[config.mk]
export PLATFORM = ihp-sg13g2
export DESIGN_NAME = mem_access_unit
export DESIGN_NICKNAME = d
export VERILOG_FILES = /design/src/rtl/mem_access_unit.sv
export SDC_FILE = /design/constraint.sdc
export NUM_CORES = 1
export LEC_CHECK = 0
export BUFFER_PORTS_ARGS = -buffer_cell sg13g2_buf_2
export CORE_UTILIZATION = 45
export CTS_CLUSTER_SIZE = 6
export DETAILED_ROUTE_END_ITERATION = 6
export GPL_ROUTABILITY_DRIVEN = 0
export PLACE_DENSITY = 0.74
export SLEW_MARGIN = 20
export SYNTH_ARGS = -nofsm -noshare
export SYNTH_HDL_FRONTEND = slang
export SYNTH_SLANG_ARGS = --single-unit
[constraint.sdc]
create_clock -name Clk -period 2.1 [get_ports Clk]
set_input_delay 0.21 -clock Clk [delete_from_list [all_inputs] [get_ports Clk]]
set_output_delay 0.21 -clock Clk [all_outputs]
set_load 0.05 [all_outputs]
[src/rtl/mem_access_unit.sv]
// Purpose: load/store front end for a word-wide synchronous-read data memory (byte/half/word, big-endian).
// Latency: SW completes in 1 cycle, loads and SB/SH read-modify-write complete in 2 cycles.
// Backpressure: Busy is high outside IDLE and requests seen then are dropped, not queued.
module mem_access_unit #(
  parameter int ADDR_W = 32
) (
  input  logic              Clk,
  input  logic              Reset,
  input  logic              MemReq,
  input  logic              MemWe,
  input  logic [1:0]        MemSize,
  input  logic              MemUnsigned,
  input  logic [ADDR_W-1:0] MemAddr,
  input  logic [31:0]       MemWrData,
  output logic              Busy,
  output logic              Done,
  output logic [31:0]       LoadData,
  output logic              AddrErr,
  output logic [31:0]       DmemAddr,
  output logic              DmemWrite,
  output logic [31:0]       DmemWrData,
  input  logic [31:0]       DmemRdData
);

  typedef enum logic [1:0] {S_IDLE, S_LOAD, S_MERGE} state_t;

  localparam logic [1:0] SZ_BYTE = 2'b00;
  localparam logic [1:0] SZ_HALF = 2'b01;
  localparam logic [1:0] SZ_WORD = 2'b10;

  state_t            r_state;
  state_t            w_next;
  logic [ADDR_W-1:0] r_addr;
  logic [1:0]        r_size;
  logic              r_unsigned;
  logic [15:0]       r_wrdata;
  logic              r_done;
  logic              r_addr_err;
  logic [31:0]       r_load_data;

  logic              w_err;
  logic              w_accept;
  logic              w_is_sw;
  logic [ADDR_W-1:0] w_idx;
  logic [7:0]        w_byte;
  logic [15:0]       w_half;
  logic [31:0]       w_load_ext;
  logic [31:0]       w_merged;

  // Illegal size, or an address not aligned to the access size
  assign w_err    = (MemSize == 2'b11) ||
                    ((MemSize == SZ_WORD) && (MemAddr[1:0] != 2'b00)) ||
                    ((MemSize == SZ_HALF) && MemAddr[0]);
  assign w_accept = (r_state == S_IDLE) && MemReq && !w_err;
  assign w_is_sw  = MemWe && (MemSize == SZ_WORD);

  assign Busy     = (r_state != S_IDLE);
  assign Done     = r_done;
  assign AddrErr  = r_addr_err;
  assign LoadData = r_load_data;
  assign DmemAddr = 32'(w_idx);

  // Lane select and sign/zero extension of the read word (offset 0 is the MSB lane)
  always_comb begin
    w_byte = DmemRdData[7:0];
    case (r_addr[1:0])
      2'd0:    w_byte = DmemRdData[31:24];
      2'd1:    w_byte = DmemRdData[23:16];
      2'd2:    w_byte = DmemRdData[15:8];
      default: w_byte = DmemRdData[7:0];
    endcase
    w_half = r_addr[1] ? DmemRdData[15:0] : DmemRdData[31:16];
    w_load_ext = DmemRdData;
    if (r_size == SZ_BYTE) begin
      w_load_ext = r_unsigned ? {24'd0, w_byte} : {{24{w_byte[7]}}, w_byte};
    end else if (r_size == SZ_HALF) begin
      w_load_ext = r_unsigned ? {16'd0, w_half} : {{16{w_half[15]}}, w_half};
    end
  end

  // Overlay the captured store data onto the addressed lane, other lanes pass through
  always_comb begin
    w_merged = DmemRdData;
    if (r_size == SZ_BYTE) begin
      case (r_addr[1:0])
        2'd0:    w_merged[31:24] = r_wrdata[7:0];
        2'd1:    w_merged[23:16] = r_wrdata[7:0];
        2'd2:    w_merged[15:8]  = r_wrdata[7:0];
        default: w_merged[7:0]   = r_wrdata[7:0];
      endcase
    end else if (r_addr[1]) begin
      w_merged[15:0] = r_wrdata;
    end else begin
      w_merged[31:16] = r_wrdata;
    end
  end

  // State register
  always_ff @(posedge Clk or posedge Reset) begin
    if (Reset) r_state <= S_IDLE;
    else       r_state <= w_next;
  end

  // Next state and memory-side outputs; IDLE passes the request straight through
  always_comb begin
    w_next     = r_state;
    w_idx      = r_addr >> 2;
    DmemWrite  = 1'b0;
    DmemWrData = w_merged;
    case (r_state)
      S_IDLE: begin
        w_idx      = MemAddr >> 2;
        DmemWrData = MemWrData;
        DmemWrite  = w_accept && w_is_sw;
        if (w_accept && !w_is_sw) w_next = MemWe ? S_MERGE : S_LOAD;
      end
      S_LOAD:  w_next = S_IDLE;
      S_MERGE: begin
        // Reset kills the write immediately so no partial word lands in memory
        DmemWrite = !Reset;
        w_next    = S_IDLE;
      end
      default: w_next = S_IDLE;
    endcase
  end

  // Request capture, load result register and the Done/AddrErr pulses
  always_ff @(posedge Clk or posedge Reset) begin
    if (Reset) begin
      r_addr      <= '0;
      r_size      <= 2'b00;
      r_unsigned  <= 1'b0;
      r_wrdata    <= 16'd0;
      r_done      <= 1'b0;
      r_addr_err  <= 1'b0;
      r_load_data <= 32'd0;
    end else begin
      r_done     <= 1'b0;
      r_addr_err <= 1'b0;
      case (r_state)
        S_IDLE: begin
          if (MemReq && w_err) begin
            r_addr_err <= 1'b1;
          end else if (w_accept) begin
            r_addr     <= MemAddr;
            r_size     <= MemSize;
            r_unsigned <= MemUnsigned;
            r_wrdata   <= MemWrData[15:0];
            if (w_is_sw) r_done <= 1'b1;
          end
        end
        S_LOAD: begin
          r_load_data <= w_load_ext;
          r_done      <= 1'b1;
        end
        S_MERGE: r_done <= 1'b1;
        default: r_done <= 1'b0;
      endcase
    end
  end

endmodule

[ihp-sg13g2_excerpts/config.mk]
# From ihp-sg13g2/config.mk (excerpt)
# A value set with ?= is a default, which the design's own settings replace.
export DONT_USE_CELLS += \
sg13g2_lgcp_1 \
sg13g2_sighold \
sg13g2_slgcp_1 \
sg13g2_dfrbp_2
export CORE_MARGIN ?= 17.5
export PLACE_DENSITY ?= 0.65
export MIN_ROUTING_LAYER    ?= Metal2
export MAX_ROUTING_LAYER    ?= Metal5
[ihp-sg13g2_excerpts/tech.lef]
# From ihp-sg13g2/lef/sg13g2_tech.lef (excerpt)
LAYER Metal1
  TYPE ROUTING ;
  DIRECTION HORIZONTAL ;
  PITCH 0.42 ;
  WIDTH 0.16 ;
END Metal1
LAYER Metal2
  TYPE ROUTING ;
  DIRECTION VERTICAL ;
  PITCH 0.48 ;
  WIDTH 0.20 ;
END Metal2
LAYER Metal3
  TYPE ROUTING ;
  DIRECTION HORIZONTAL ;
  PITCH 0.42 ;
  WIDTH 0.20 ;
END Metal3
LAYER Metal4
  TYPE ROUTING ;
  DIRECTION VERTICAL ;
  PITCH 0.48 ;
  WIDTH 0.20 ;
END Metal4
LAYER Metal5
  TYPE ROUTING ;
  DIRECTION HORIZONTAL ;
  PITCH 0.42 ;
  WIDTH 0.20 ;
END Metal5
# From ihp-sg13g2/lef/sg13g2_stdcell.lef (excerpt)
SITE CoreSite
  CLASS CORE ;
  SIZE 0.48 BY 3.78 ;
END CoreSite
[ihp-sg13g2_excerpts/setRC.tcl]
# From ihp-sg13g2/setRC.tcl (excerpt)
# kohm/um and pF/um, for estimates until the routed wires are extracted.
set_layer_rc -layer Metal2 -resistance 2.53519E-03 -capacitance 1.69121E-04
set_layer_rc -layer Metal3 -resistance 1.54329E-03 -capacitance 1.82832E-04
set_layer_rc -layer Metal4 -resistance 6.31424E-04 -capacitance 1.66454E-04
set_layer_rc -layer Metal5 -resistance 6.84051E-04 -capacitance 8.57431E-05
set_wire_rc -signal -resistance 2.07259E-03 -capacitance 1.73072E-04
set_wire_rc -clock -resistance 2.48603E-03 -capacitance 1.44812E-04
[ihp-sg13g2_excerpts/cells.lib]
/* Excerpt of the cell library that the flow read, with its values unchanged. It holds, for a
   selection of cell families, the type with the most instances after synthesis of the first run. It
   also covers part of the worst setup path after layout of the first run. Some of that path's arcs
   have their delay table, in full. Further tables are examples, with their first few index points
   only. Other cells, attributes and tables are omitted. */
/* ihp-sg13g2/lib/sg13g2_stdcell_typ_1p20V_25C.lib */
library (sg13g2_stdcell_typ_1p20V_25C) {
  delay_model : table_lookup;
  capacitive_load_unit (1,pf);
  leakage_power_unit : "1pW";
  time_unit : "1ns";
  voltage_unit : "1V";
  input_threshold_pct_fall : 50;
  input_threshold_pct_rise : 50;
  nom_temperature : 25;
  nom_voltage : 1.2;
  output_threshold_pct_fall : 50;
  output_threshold_pct_rise : 50;
  slew_lower_threshold_pct_fall : 20;
  slew_lower_threshold_pct_rise : 20;
  slew_upper_threshold_pct_fall : 80;
  slew_upper_threshold_pct_rise : 80;
  operating_conditions (sg13g2_stdcell_typ_1p20V_25C) {
    process : 1;
    temperature : 25;
    voltage : 1.2;
  }
  lu_table_template (TIMING_DELAY_7x7ds1) {
    variable_1 : input_net_transition;
    variable_2 : total_output_net_capacitance;
  }
  power_lut_template (passive_POWER_7x1ds1) {
    variable_1 : input_transition_time;
  }
  cell (sg13g2_a221oi_1) {
    area : 14.5152;
    cell_leakage_power : 157.856;
    pin (Y) {
      direction : "output";
      function : "!((A1*A2)+(B1*B2)+C1)";
    }
    pin (A1) {
      direction : "input";
      capacitance : 0.00296655;
    }
    pin (A2) {
      direction : "input";
      capacitance : 0.00300247;
    }
    pin (B1) {
      direction : "input";
      capacitance : 0.00292453;
    }
    pin (B2) {
      direction : "input";
      capacitance : 0.00302059;
    }
    pin (C1) {
      direction : "input";
      capacitance : 0.0028559;
    }
  }
  cell (sg13g2_buf_2) {
    area : 9.072;
    pin (X) {
      direction : "output";
      function : "A";
      timing () {
        related_pin : "A";
        timing_sense : positive_unate;
        timing_type : combinational;
        cell_fall (TIMING_DELAY_7x7ds1) {
          index_1 ("0.0186, 0.0966, 0.174, 0.3294, 0.6408, 1.263, 2.5074");
          index_2 ("0.001, 0.0468, 0.078, 0.1296, 0.216, 0.36, 0.6");
          values ( \
            "0.0610477, 0.122568, 0.157706, 0.215185, 0.311077, 0.470558, 0.736255", \
            "0.0973287, 0.160149, 0.195372, 0.252816, 0.348678, 0.508213, 0.773823", \
            "0.121182, 0.185907, 0.221283, 0.278717, 0.374545, 0.533945, 0.799671", \
            "0.154834, 0.224317, 0.259635, 0.317004, 0.4127, 0.572011, 0.837483", \
            "0.200369, 0.278554, 0.314848, 0.371552, 0.466412, 0.625818, 0.890958", \
            "0.25536, 0.348347, 0.386094, 0.442896, 0.537948, 0.696205, 0.961124", \
            "0.323575, 0.436744, 0.478766, 0.539276, 0.635419, 0.794093, 1.05872" \
          );
        }
      }
    }
    pin (A) {
      direction : "input";
      capacitance : 0.00261926;
    }
  }
  cell (sg13g2_dfrbpq_1) {
    area : 48.9888;
    cell_leakage_power : 510.516;
    pin (Q) {
      direction : "output";
      function : "IQ";
      timing () {
        related_pin : "CLK";
        timing_sense : non_unate;
        timing_type : rising_edge;
        cell_fall (TIMING_DELAY_7x7ds1) {
          index_1 ("0.0186, 0.0966, 0.174, 0.3294, 0.6408, 1.263, 2.5074");
          index_2 ("0.001, 0.0234, 0.039, 0.0648, 0.108, 0.18, 0.3");
          values ( \
            "0.154285, 0.209118, 0.243731, 0.300859, 0.396453, 0.555453, 0.820278", \
            "0.191894, 0.246853, 0.281603, 0.338701, 0.434144, 0.593605, 0.857955", \
            "0.217177, 0.272107, 0.306819, 0.363899, 0.459339, 0.618299, 0.883161", \
            "0.253708, 0.308658, 0.343414, 0.400468, 0.495945, 0.654813, 0.919667", \
            "0.304544, 0.359502, 0.394272, 0.451322, 0.546755, 0.705678, 0.97054", \
            "0.373717, 0.428682, 0.463415, 0.520528, 0.615938, 0.774976, 1.03977", \
            "0.460282, 0.51517, 0.549932, 0.607023, 0.702482, 0.861511, 1.12629" \
          );
        }
      }
    }
    pin (CLK) {
      direction : "input";
      capacitance : 0.00276968;
      internal_power () {
        rise_power (passive_POWER_7x1ds1) {
          index_1 ("0.0186, 0.0966");
          values ( \
            "0.0110468, 0.0106605" \
          );
        }
      }
    }
    pin (D) {
      direction : "input";
      capacitance : 0.00141962;
    }
    pin (RESET_B) {
      direction : "input";
      capacitance : 0.00508666;
    }
    ff (IQ,IQN) {
      clear : "RESET_B'";
      clocked_on : "CLK";
      next_state : "D";
    }
  }
  cell (sg13g2_mux2_1) {
    area : 18.144;
    cell_leakage_power : 246.339;
    pin (X) {
      direction : "output";
      function : "(!S*A0)+(S*A1)";
      timing () {
        related_pin : "A1";
        timing_sense : positive_unate;
        timing_type : combinational;
        cell_fall (TIMING_DELAY_7x7ds1) {
          index_1 ("0.0186, 0.0966, 0.174, 0.3294, 0.6408, 1.263, 2.5074");
          index_2 ("0.001, 0.0234, 0.039, 0.0648, 0.108, 0.18, 0.3");
          values ( \
            "0.0969935, 0.171768, 0.209285, 0.267736, 0.364094, 0.52397, 0.790293", \
            "0.128675, 0.204437, 0.242149, 0.300674, 0.397011, 0.557194, 0.823168", \
            "0.152699, 0.230586, 0.268573, 0.327502, 0.423945, 0.58401, 0.850178", \
            "0.188545, 0.271794, 0.310339, 0.370033, 0.467021, 0.627078, 0.893433", \
            "0.239042, 0.332715, 0.372456, 0.432614, 0.529993, 0.690466, 0.957403", \
            "0.306832, 0.41617, 0.459313, 0.521213, 0.618894, 0.779639, 1.04617", \
            "0.400154, 0.532625, 0.581955, 0.649399, 0.748703, 0.910653, 1.17651" \
          );
        }
      }
    }
    pin (A0) {
      direction : "input";
      capacitance : 0.00278055;
    }
    pin (A1) {
      direction : "input";
      capacitance : 0.00288461;
    }
    pin (S) {
      direction : "input";
      capacitance : 0.00505031;
    }
  }
  cell (sg13g2_nor2_1) {
    area : 7.2576;
    cell_leakage_power : 82.9235;
    pin (Y) {
      direction : "output";
      function : "!(A+B)";
    }
    pin (A) {
      direction : "input";
      capacitance : 0.00304068;
    }
    pin (B) {
      direction : "input";
      capacitance : 0.00291906;
    }
  }
}
The excerpt's cells in the synthesized netlist of the first run
Cells by type
  mux2_1: count 113, area 2050.3 µm²
  dfrbpq_1: count 87, area 4262.0 µm²
  a221oi_1: count 64, area 929.0 µm²
  nor2_1: count 40, area 290.3 µm²
  buf_2: count 19, area 172.4 µm²
  types not in the excerpt (26): count 210, area 1961.3 µm²
  total: count 533, area 9665.2 µm²

Slew, load and delay along the final worst setup path of the first run
With extracted wires. A load is pins plus wire; the timer also models wire resistance, so a delay can differ from the table's value at that load.
Start of the path
  kind: reg2out
  launch clock arrival: 0.2888 ns
Arc by arc
  dfrbpq_1: pins CLK->Q, transitions rise->fall, input wire delay 0.0000 ns, input slew 0.0282 ns, output load 0.0391 pF, cell delay 0.2477 ns, arrival at the output 0.5366 ns
  buf_1: pins A->X, transitions fall->fall, input wire delay 0.0012 ns, input slew 0.1249 ns, output load 0.0260 pF, cell delay 0.1556 ns, arrival at the output 0.6933 ns
  a21oi_1: pins B1->Y, transitions fall->rise, input wire delay 0.0001 ns, input slew 0.0872 ns, output load 0.0598 pF, cell delay 0.4196 ns, arrival at the output 1.1130 ns
  mux2_1: pins S->X, transitions rise->fall, input wire delay 0.0010 ns, input slew 0.5079 ns, output load 0.0135 pF, cell delay 0.2862 ns, arrival at the output 1.4001 ns
  mux2_1: pins A1->X, transitions fall->fall, input wire delay 0.0003 ns, input slew 0.0671 ns, output load 0.0044 pF, cell delay 0.1281 ns, arrival at the output 1.5285 ns
  buf_2: pins A->X, transitions fall->fall, input wire delay 0.0000 ns, input slew 0.0392 ns, output load 0.0533 pF, cell delay 0.1393 ns, arrival at the output 1.6679 ns
At the end point
  data arrival time: 1.6687 ns
  data required time: 1.8900 ns
  path slack: 0.2213 ns

==> results of run 1 <==
==> synthesized netlist by cell type (all sizes together) (14+ instances only) <==
cell type    n  area (um^2)
inv         30          165
o21ai       14          127
dfrbpq      87         4260
buf         49          566
mux2       113         2050
nor2b       17          154
nor2        43          323
a21oi       28          270
nand3       14          127
nand2       28          207
a221oi      64          929
nand2b      17          154
==> power by group <==
| part | switching (mW) | internal, mW |
|---|---|---|
| combinational | 1.27 | 0.702 |
| clock | 0.546 | 1.15 |
| sequential | 0.189 | 2.81 |
| total | 2.01 | 4.67 |
==> worst max-delay path, cell delays in order, from the launching register on <==
cell and delay [ns]:
dfrbpq_1 0.25, buf_1 0.16, a21oi_1 0.42, mux2_1 0.29, mux2_1 0.13, buf_2 0.14
==> per-stage QoR <==
step | instance area [um^2] | instances
floorplan | 9670 | 534
global placement | 11400 | 752
detailed placement | 11400 | 752
CTS | 12200 | 778
global route | 12200 | 778
finish | 12200 | 778
==> kinds of logic (layout without fill, tap and decap cells) <==
group | Yosys count | in the layout | share of synthesized area (%)
DFF | 87 | 87 | 44.1
other | 1 | 2 | 0.0751
and+or+nand+nor | 143 | 143 | 12.8
muxes | 113 | 113 | 21.2
buffers and inverters | 79 | 323 | 7.57
xor gates and xnor gates | 1 | 1 | 0.150
AOI/OAI and AO/OA | 109 | 109 | 14.1
==> cells in the final DEF (no fill, tap or decap), types with 7 or more instances in the layout <==
| cell type | count |
|---|---|
| buf_2 | 205 |
| mux2_1 | 113 |
| dfrbpq_1 | 87 |
| a221oi_1 | 64 |
| buf_1 | 62 |
| nor2_1 | 40 |
| inv_1 | 37 |
| nand2_1 | 27 |
| a21oi_1 | 25 |
| nor2b_1 | 17 |
| nand2b_1 | 17 |
| buf_16 | 16 |
| nand3_1 | 14 |
| o21ai_1 | 14 |
| or3_1 | 8 |
| nand4_1 | 7 |
==> metal layers <==
| metal | up-vias | global-route usage, % | share of wire (%) |
|---|---|---|---|
| Metal5 | - | 0 | 0.019 |
| Metal4 | 2 | 0.0272 | 2.6 |
| Metal3 | 163 | 16.7 | 46 |
| Metal2 | 2440 | 26.3 | 52 |
| Metal1 | 2487 | - | - |
==> sequential cells by signal, indices dropped and copies added (netlist names) <==
signal	count
r_unsigned	1
r_wrdata	16
r_addr	32
LoadData	32
AddrErr	1
r_size	2
Done	1
r_state	2
==> path summary, 6_finish.rpt <==
| path | end | slack, ns | cells after the start |
|---|---|---|---|
| setup / recovery | DmemWrData[16] | 0.22 | 5 |
| hold / removal | r_state[0]$_DFFE_PP0P_ | 0.05 | 2 |
| setup reg to reg | LoadData[20]$_DFFE_PP0P_ | 0.49 | 7 |
| hold reg to reg | LoadData[11]$_DFFE_PP0P_ | 0.30 | 2 |
| max in group asynchronous | LoadData[7]$_DFFE_PP0P_ | 1.27 | 5 |
| min in group asynchronous | LoadData[5]$_DFFE_PP0P_ | 0.32 | 3 |
==> cell type report <==
class	count	area share (%)
Clock buffer	17	6.13
Inverter	30	1.37
Tie cell	2	0.119
Clock inverter	9	0.401
Timing Repair Buffer	267	18.9
Multi-Input combinational cell	366	38.2
Sequential cell	87	34.9
==> reports/qor.csv, run 1 <==
stage,metric,value,unit
grt,first_global_vias,5294,
floorplanning,pin_count,203,
grt,grt_overflow,0,
cells_and_area,nets,874,
place,place_ws,0.531,ns
route,num_vias,5092,
grt,antenna_found_initial,0,
critical_path,critPathCaptureType,output pin,
status,violations,max-fanout violations,
timing,worst_hold_slack,0.0491,ns
route,wl_metal3,12000,um
power,power,6.67,mW
route,first_iter_violations,374,
hold_path,hold_class,in2reg,
critical_path,start_kind,flop,
cts,cts_tree,done,
route,wl_per_cell,33.6,um
logic_synthesis,synth_cell_type_count,31,
route,drc,0,
timing,fmax,532,MHz
critical_path,critPathArrivalTime,1.67,ns
timing,maxSlewViolCount,0,
logic_synthesis,ys_ff_latch,87,
critical_path,critPathMaxFanout,8,
floorplanning,dieHeight,182,um
cts,cts_resized,0,
timing,setup_viol,0,
logic_synthesis,yosys_warnings,1,
place,io_buffer_count,200,
power,powerDensity,546,nW/um^2
cts,htree_levels,4,
route,wl_metal2,13500,um
timing,final.setup.tns,0,ns
cts,cts_setup_buffers,0,
critical_path,criticalPathCategory,reg2out,
route,wirelength,26200,um
logic_synthesis,syn-cell-area,9670,um^2
timing,rsz0062_at_grt,false,
run,cap_violations,0,
power,p_leak,635,nW
critical_path,crit_start,r_addr[1]$_DFFE_PP0P_,
timing,fin_crit,1.88,ns
cts,root_buffer,buf_8,
floorplanning,initial_utilization,46.1,%
cells_and_area,diodes,0,
floorplanning,nWellTaps,0,
logic_synthesis,avgSynthCellArea,18.1,um^2
cts,cts_sinks,87,
timing,clock_skew,0.00454,ns
power,vdd_drop_max,7.33,mV
route,dr_wl_metal4,676,um
cells_and_area,fin_util,58.3,%
cells_and_area,area_growth,26.4,%
critical_path,crit_required,1.89,ns
timing,finalCritPeriodShare,89.5,%
floorplanning,core_area,21000,um^2
logic_synthesis,synth_ff_type,dfrbpq_1,
cells_and_area,multi_input_area,4660,um^2
route,dr.pass1.iters,5,
cells_and_area,layout-drive-gt1-share,29.8,%
status,status,"complete, but fails checks",
grt,grt_pass1_wl,39000,um
cells_and_area,ff_latch_area,4260,um^2
place,dp_hpwl,21400,um
cells_and_area,num-fill-cells,1124,
route,viasPerCell,6.54,
route,ant_nets,0,
timing,setup_ws,0.221,ns
hold_path,min_from,MemWe,
timing,drv_fanout,1,
cts,cts-hold-fix-buffers,0,
timing,hold_violations,0,
cts,clock_path_buffers,2,
floorplanning,die_w,182,um
cts,path_clk_slew,0.03,ns
floorplanning,die_area,33000,um^2
grt,grt_usage,10.5,%
timing,relSlewSlack,79.7,%
cts,clk_latency,0.29,ns
floorplanning,fp-row-count,38,
timing,worst_pin_slew,0.508,ns
grt,grt_max_degree,17,
logic_synthesis,ys_seq_area_share,44.1,%
critical_path,r2r_start,r_addr[0]$_DFFE_PP0P_,
cts,numCtsBuffers,17,
logic_synthesis,synthCells,533,
Power figures use the tool's default switching activity.
==> run 2: changes to the inputs <==
--- a/config.mk
+++ b/config.mk
@@ -6,12 +6,13 @@
 export NUM_CORES = 1
 export LEC_CHECK = 0
 export BUFFER_PORTS_ARGS = -buffer_cell sg13g2_buf_2
+export CAP_MARGIN = 10
 export CORE_UTILIZATION = 45
 export CTS_CLUSTER_SIZE = 6
 export DETAILED_ROUTE_END_ITERATION = 6
 export GPL_ROUTABILITY_DRIVEN = 0
 export PLACE_DENSITY = 0.74
-export SLEW_MARGIN = 20
+export SLEW_MARGIN = 10
 export SYNTH_ARGS = -nofsm -noshare
 export SYNTH_HDL_FRONTEND = slang
 export SYNTH_SLANG_ARGS = --single-unit
==> constraint.sdc (replaced) <==
create_clock -name Clk -period 2.1 [get_ports Clk]
set_input_delay 0.42 -clock Clk [delete_from_list [all_inputs] [get_ports Clk]]
set_output_delay 0.42 -clock Clk [all_outputs]
set_load 0.05 [all_outputs]
==> run 2 against run 1 <==
Die area is the same. Highest routed layer unchanged. Final cell count grew 0.51%. Via count shrank 1.0%. Critical path depth grew 1. Combinational power is essentially flat. Maximum frequency shrank 7.8%. Worst hold slack gained 0.23 ns. Clock skew grew 0.0030 ns. Clock power is essentially flat. The flow still finishes with violations (max-fanout violations).
==> reports/qor.csv, run 2 (synthesis gave the netlist of run 1 again) <==
stage,metric,value,unit,change
status,status,"complete, but fails checks",,
status,violations,max-fanout violations,,
critical_path,crit_required,1.68,ns,-0.21 ns
cts,htree_levels,4,,unchanged
cells_and_area,area_growth,26.9,%,
cells_and_area,multi_input_area,4660,um^2,unchanged
power,powerDensity,545,nW/um^2,-0.31%
place,dp_hpwl,21400,um,+0.30%
timing,drv_fanout,1,,unchanged
timing,worst_hold_slack,0.275,ns,+0.226 ns
floorplanning,initial_utilization,46.1,%,unchanged
cells_and_area,num-fill-cells,1110,,-1.2%
critical_path,r2r_slack,0.47,ns,-0.02 ns
timing,hold_violations,0,,unchanged
cells_and_area,fin_area,12300,um^2,+0.40%
critical_path,critPathCaptureType,output pin,,
cells_and_area,diodes,0,,unchanged
cts,clock_path_buffers,2,,unchanged
route,wirelength,26300,um,+0.55%
timing,rsz0062_at_grt,false,,
power,vdd_drop_max,3.82,mV,-48%
grt,grt_overflow,0,,unchanged
route,ant_nets,0,,unchanged
timing,finalCritPeriodShare,97.0,%,+7.5 points
timing,maxSlewViolCount,0,,unchanged
critical_path,crit_slowest_cell,o21ai_1,,
critical_path,criticalPathCategory,reg2out,,
critical_path,critPathArrivalTime,1.62,ns,-0.05 ns
route,drc,0,,unchanged
cts,clk_latency,0.30,ns,about the same
cells_and_area,fin_util,58.5,%,+0.23 points
timing,final.setup.tns,0,ns,unchanged
timing,clock_skew,0.00751,ns,+0.00297 ns
cells_and_area,final_common_cell,buf_2,,
timing,fmax,491,MHz,-7.8%
route,wl_metal3,11900,um,-0.92%
route,top_layer_used,Metal5,,
floorplanning,dieHeight,182,um,unchanged
floorplanning,pin_count,203,,unchanged
floorplanning,core_area,21000,um^2,unchanged
cts,cts_tree,done,,
critical_path,crit_cells,6,,+1
route,dr.pass1.iters,5,,unchanged
grt,antenna_found_initial,0,,unchanged
route,wl_metal2,13400,um,-0.49%
timing,fin_crit,2.04,ns,+0.159 ns
critical_path,cp_top_family,buffers and inverters,,
timing,relSlewSlack,86.6,%,+6.9 points
cts,path_clk_slew,0.03,ns,about the same
floorplanning,fp-row-count,38,,unchanged
cts,cts-hold-fix-buffers,0,,unchanged
floorplanning,nWellTaps,0,,unchanged
run,cap_violations,0,,unchanged
cts,root_buffer,buf_8,,
critical_path,path_cells,"or2_1, o21ai_1, buf_2, mux2_1, mux2_1, buf_2",,
critical_path,r2r_start,r_addr[0]$_DFFE_PP0P_,,
critical_path,critPathMaxFanout,7,,-1
critical_path,rr_worst_depth,7,,unchanged
floorplanning,die_w,182,um,unchanged
floorplanning,die_area,33000,um^2,unchanged
place,dpl_cell_area,11500,um^2,+0.29%
hold_path,min_from,MemWe,,
cells_and_area,nets,878,,+0.46%
grt,first_global_vias,5408,,+2.2%
place,io_buffer_count,200,,unchanged
route,first_iter_violations,410,,+9.6%
power,p_leak,632,nW,-0.50%
timing,setup_viol,0,,unchanged
cells_and_area,layout-drive-gt1-share,29.7,%,-0.15 points
route,viasPerCell,6.45,,-1.5%
route,num_vias,5041,,-1.0%
critical_path,r2r-end,LoadData[8]$_DFFE_PP0P_,,
route,wl_per_cell,33.6,um,about the same
hold_path,hold_class,in2reg,,
route,dr_wl_metal4,985,um,+46%
cts,cts_sinks,87,,unchanged
hold_path,holdPathStages,2,,unchanged
cells_and_area,ff_latch_area,4260,um^2,unchanged
critical_path,cp.buffers_inverters,2,,unchanged
place,place_ws,0.385,ns,-0.146 ns
grt,grt_max_degree,17,,unchanged
timing,setup_ws,0.0628,ns,-0.159 ns
grt,grt_pass1_wl,39200,um,+0.33%
grt,grt_usage,10.5,%,+0.027 points
critical_path,slowest_delay,0.26,ns,-0.16 ns
cells_and_area,final_cell_mix,"buf_2, mux2_1, dfrbpq_1",,
timing,worst_pin_slew,0.336,ns,-0.172 ns
critical_path,start_kind,flop,,
cts,numCtsBuffers,17,,unchanged
hold_path,whs_endpoint,r_state[0]$_DFFE_PP0P_,,
run 2: changes by cell type in the layout (fill, tap and decap cells not counted):
cell	change
buf_1	+4
buf_2	-2
buf_4	+1
buf_8	+1
run 2: what timing repair did:
| item | CTS | global route |
|---|---|---|
| setup buffers | 0 | 2 |
| hold endpoints to repair | 0 | 0 |
| gates resized for setup | 0 | 1 |
| setup endpoints to repair | 0 | 9 |
run 2: cell type report:
cell class,count,area share [%]
multi-input cells,366,38.0
repair buffers,271,19.2
inverters,30,1.36
clock inverters,9,0.399
flip-flops and latches,87,34.7
clock buffers,17,6.11
tie cells,2,0.118
run 2: power by group:
group	internal (mW)	switching, mW	total [mW]
combinational	0.710	1.28	1.99
clock	1.15	0.542	1.69
sequential	2.81	0.183	3.00
total	4.67	2.00	6.68
run 2: worst max-delay path by stage:
stage / start / endpoint / slack (ns)
floorplan: Reset / DmemWrite / 0.18
global placement: r_size[0]$_DFFE_PP0P_ / DmemWrData[6] / 0.45
detailed placement: r_size[0]$_DFFE_PP0P_ / DmemWrData[6] / 0.38
CTS: r_size[0]$_DFFE_PP0P_ / DmemWrData[6] / 0.05
global route: r_size[0]$_DFFE_PP0P_ / DmemWrData[6] / 0.01
finish: r_size[0]$_DFFE_PP0P_ / DmemWrData[6] / 0.06
run 2: metal layers:
metal   vias up  global-route usage (%)
Metal5        -                       0
Metal1     2505                       -
Metal3      186                    16.6
Metal4        2                   0.218
Metal2     2348                    26.3
run 2: per-stage QoR:
step	total power [mW]	std cells
6_report	6.68	782
4_1_cts	6.70	780
2_1_floorplan	4.41	534
3_3_place_gp	4.95	754
5_1_grt	6.92	782
3_5_place_dp	4.99	754
==> run 3: changes to the inputs <==
--- a/config.mk
+++ b/config.mk
@@ -8,6 +8,7 @@
 export BUFFER_PORTS_ARGS = -buffer_cell sg13g2_buf_2
 export CAP_MARGIN = 10
 export CORE_UTILIZATION = 45
+export CTS_BUF_LIST = sg13g2_buf_8
 export CTS_CLUSTER_SIZE = 6
 export DETAILED_ROUTE_END_ITERATION = 6
 export GPL_ROUTABILITY_DRIVEN = 0
==> run 3 against run 2 <==
The run still ends with max-fanout violations unresolved. Utilization decreased by 1.7 points. Clock skew shrank 0.0010 ns. Design area down 3.0%. Combinational power is essentially flat. Count of clock-buffer cells in the layout stayed put. Non-clock buffer count fell by 2. Die area did not move. Global-route usage down 0.083 points. Total power shrank 9.8%. Final cell count is 0.26% lower. Critical path type unchanged. Largest cell class unchanged. Largest power group unchanged.
==> reports/qor.csv, run 3 (synthesis gave the netlist of run 1 again) <==
stage,metric,value,unit,change
cells_and_area,diodes,0,,unchanged
place,io_buffer_count,200,,unchanged
grt,antenna_found_initial,0,,unchanged
critical_path,r2r-end,LoadData[10]$_DFFE_PP0P_,,
status,status,"complete, but fails checks",,
critical_path,crit_required,1.68,ns,about the same
floorplanning,pin_count,203,,unchanged
route,wl_metal3,11800,um,about the same
grt,first_global_vias,5426,,+0.33%
route,first_iter_violations,414,,+0.98%
critical_path,criticalPathCategory,reg2out,,
route,dr.pass1.iters,4,,-1
route,drc,0,,unchanged
place,place_ws,0.385,ns,unchanged
hold_path,min_from,LoadData[14]$_DFFE_PP0P_,,
grt,grt_overflow,0,,unchanged
run,cap_violations,0,,unchanged
floorplanning,dieHeight,182,um,unchanged
timing,drv_fanout,1,,unchanged
place,dp_hpwl,21400,um,unchanged
timing,setup_viol,0,,unchanged
power,powerDensity,506,nW/um^2,-7.1%
cts,numCtsBuffers,17,,unchanged
route,top_layer_used,Metal5,,
cts,path_clk_slew,0.03,ns,about the same
cells_and_area,final_common_cell,buf_2,,
grt,grt_max_degree,17,,unchanged
status,violations,max-fanout violations,,
critical_path,critPathCaptureType,output pin,,
timing,worst_pin_slew,0.335,ns,-0.000117 ns
timing,hold_violations,0,,unchanged
route,wirelength,26100,um,-0.92%
floorplanning,fp-row-count,38,,unchanged
power,p_leak,641,nW,+1.5%
cts,cts_setup_buffers,0,,unchanged
timing,relSlewSlack,86.6,%,about the same
floorplanning,core_area,21000,um^2,unchanged
cts,clk_latency,0.23,ns,-0.07 ns
timing,clock_skew,0.00649,ns,-0.00102 ns
power,vdd_drop_max,4.96,mV,+30%
timing,worst_hold_slack,0.307,ns,+0.0322 ns
critical_path,critPathArrivalTime,1.58,ns,-0.04 ns
cts,cts-hold-fix-buffers,0,,unchanged
cts,htree_levels,4,,unchanged
timing,rsz0062_at_grt,false,,
timing,final.setup.tns,0,ns,unchanged
critical_path,rr_worst_depth,7,,unchanged
route,viasPerCell,6.45,,about the same
critical_path,r2r_start,r_addr[0]$_DFFE_PP0P_,,
hold_path,hold_class,reg2reg,,
critical_path,critPathMaxFanout,7,,unchanged
cells_and_area,final_cell_mix,"buf_2, mux2_1, dfrbpq_1",,
timing,finalCritPeriodShare,95.1,%,-1.9 points
timing,fmax,501,MHz,+2.0%
cts,cts_sinks,87,,unchanged
cts,cts_resized,0,,unchanged
cells_and_area,area_growth,23.1,%,
grt,grt_pass1_wl,39100,um,-0.29%
timing,setup_ws,0.103,ns,+0.0402 ns
floorplanning,die_area,33000,um^2,unchanged
hold_path,whs_endpoint,LoadData[14]$_DFFE_PP0P_,,
critical_path,start_kind,flop,,
route,ant_nets,0,,unchanged
timing,fin_crit,2.00,ns,-0.0402 ns
critical_path,r2r_slack,0.47,ns,about the same
cts,root_buffer,buf_8,,
cts,cts_tree,done,,
floorplanning,die_w,182,um,unchanged
cells_and_area,nets,876,,-0.23%
floorplanning,nWellTaps,0,,unchanged
cts,clock_path_buffers,2,,unchanged
hold_path,holdPathStages,2,,unchanged
timing,maxSlewViolCount,0,,unchanged
route,wl_per_cell,33.4,um,-0.67%
route,wl_metal2,13200,um,-2.1%
cells_and_area,layout-drive-gt1-share,29.6,%,-0.052 points
route,dr_wl_metal4,1040,um,+5.4%
grt,grt_usage,10.4,%,-0.083 points
route,num_vias,5031,,-0.20%
floorplanning,initial_utilization,46.1,%,unchanged
-- run 3: layout make-up --
class                           instances  area (um^2)
Fill cell                            1153         9060
Multi-Input combinational cell        366         4660
Sequential cell                        87         4260
Timing Repair Buffer                  269         2340
Clock buffer                           17          401
Inverter                               30          167
Clock inverter                          9         49.0
Tie cell                                2         14.5
-- run 3: worst max-delay path, stage by stage, from the launching register on --
cell	delay (ns)
dfrbpq_1	0.24
or2_1	0.18
o21ai_1	0.27
buf_2	0.20
mux2_1	0.19
mux2_1	0.13
buf_2	0.14
-- run 3: report_power, final --
group | total (mW) | switching, mW | internal, mW
sequential | 2.99 | 0.183 | 2.81
clock | 1.05 | 0.444 | 0.602
combinational | 1.98 | 1.27 | 0.706
total | 6.02 | 1.90 | 4.12
-- run 3: worst max path at each step --
stage                     cells after the start             end                   from  slack (ns)
final                                         6   DmemWrData[6]  r_size[0]$_DFFE_PP0P_        0.10
after global routing                          6  DmemWrData[28]  r_size[0]$_DFFE_PP0P_        0.02
after CTS                                     6   DmemWrData[6]  r_size[0]$_DFFE_PP0P_        0.11
after detailed placement                      6   DmemWrData[6]  r_size[0]$_DFFE_PP0P_        0.38
after global placement                        6   DmemWrData[6]  r_size[0]$_DFFE_PP0P_        0.45
after floorplan                               3       DmemWrite                  Reset        0.18
-- run 3: metrics by stage --
stage / power, mW / cell area [um^2] / std cells / utilization, %
after floorplan: 4.41 / 9670 / 534 / -
final: 6.02 / 11900 / 780 / 56.8
after detailed placement: 4.99 / 11500 / 754 / 54.6
after CTS: 6.04 / 11900 / 780 / 56.8
after global placement: 4.95 / 11500 / 754 / 54.6
after global routing: 6.26 / 11900 / 780 / 56.8
-- run 3: layer usage --
layer | GRT usage (%) | vias up
Metal1 | - | 2502
Metal2 | 25.7 | 2348
Metal3 | 16.6 | 179
Metal4 | 0.504 | 2
Metal5 | 0 | -
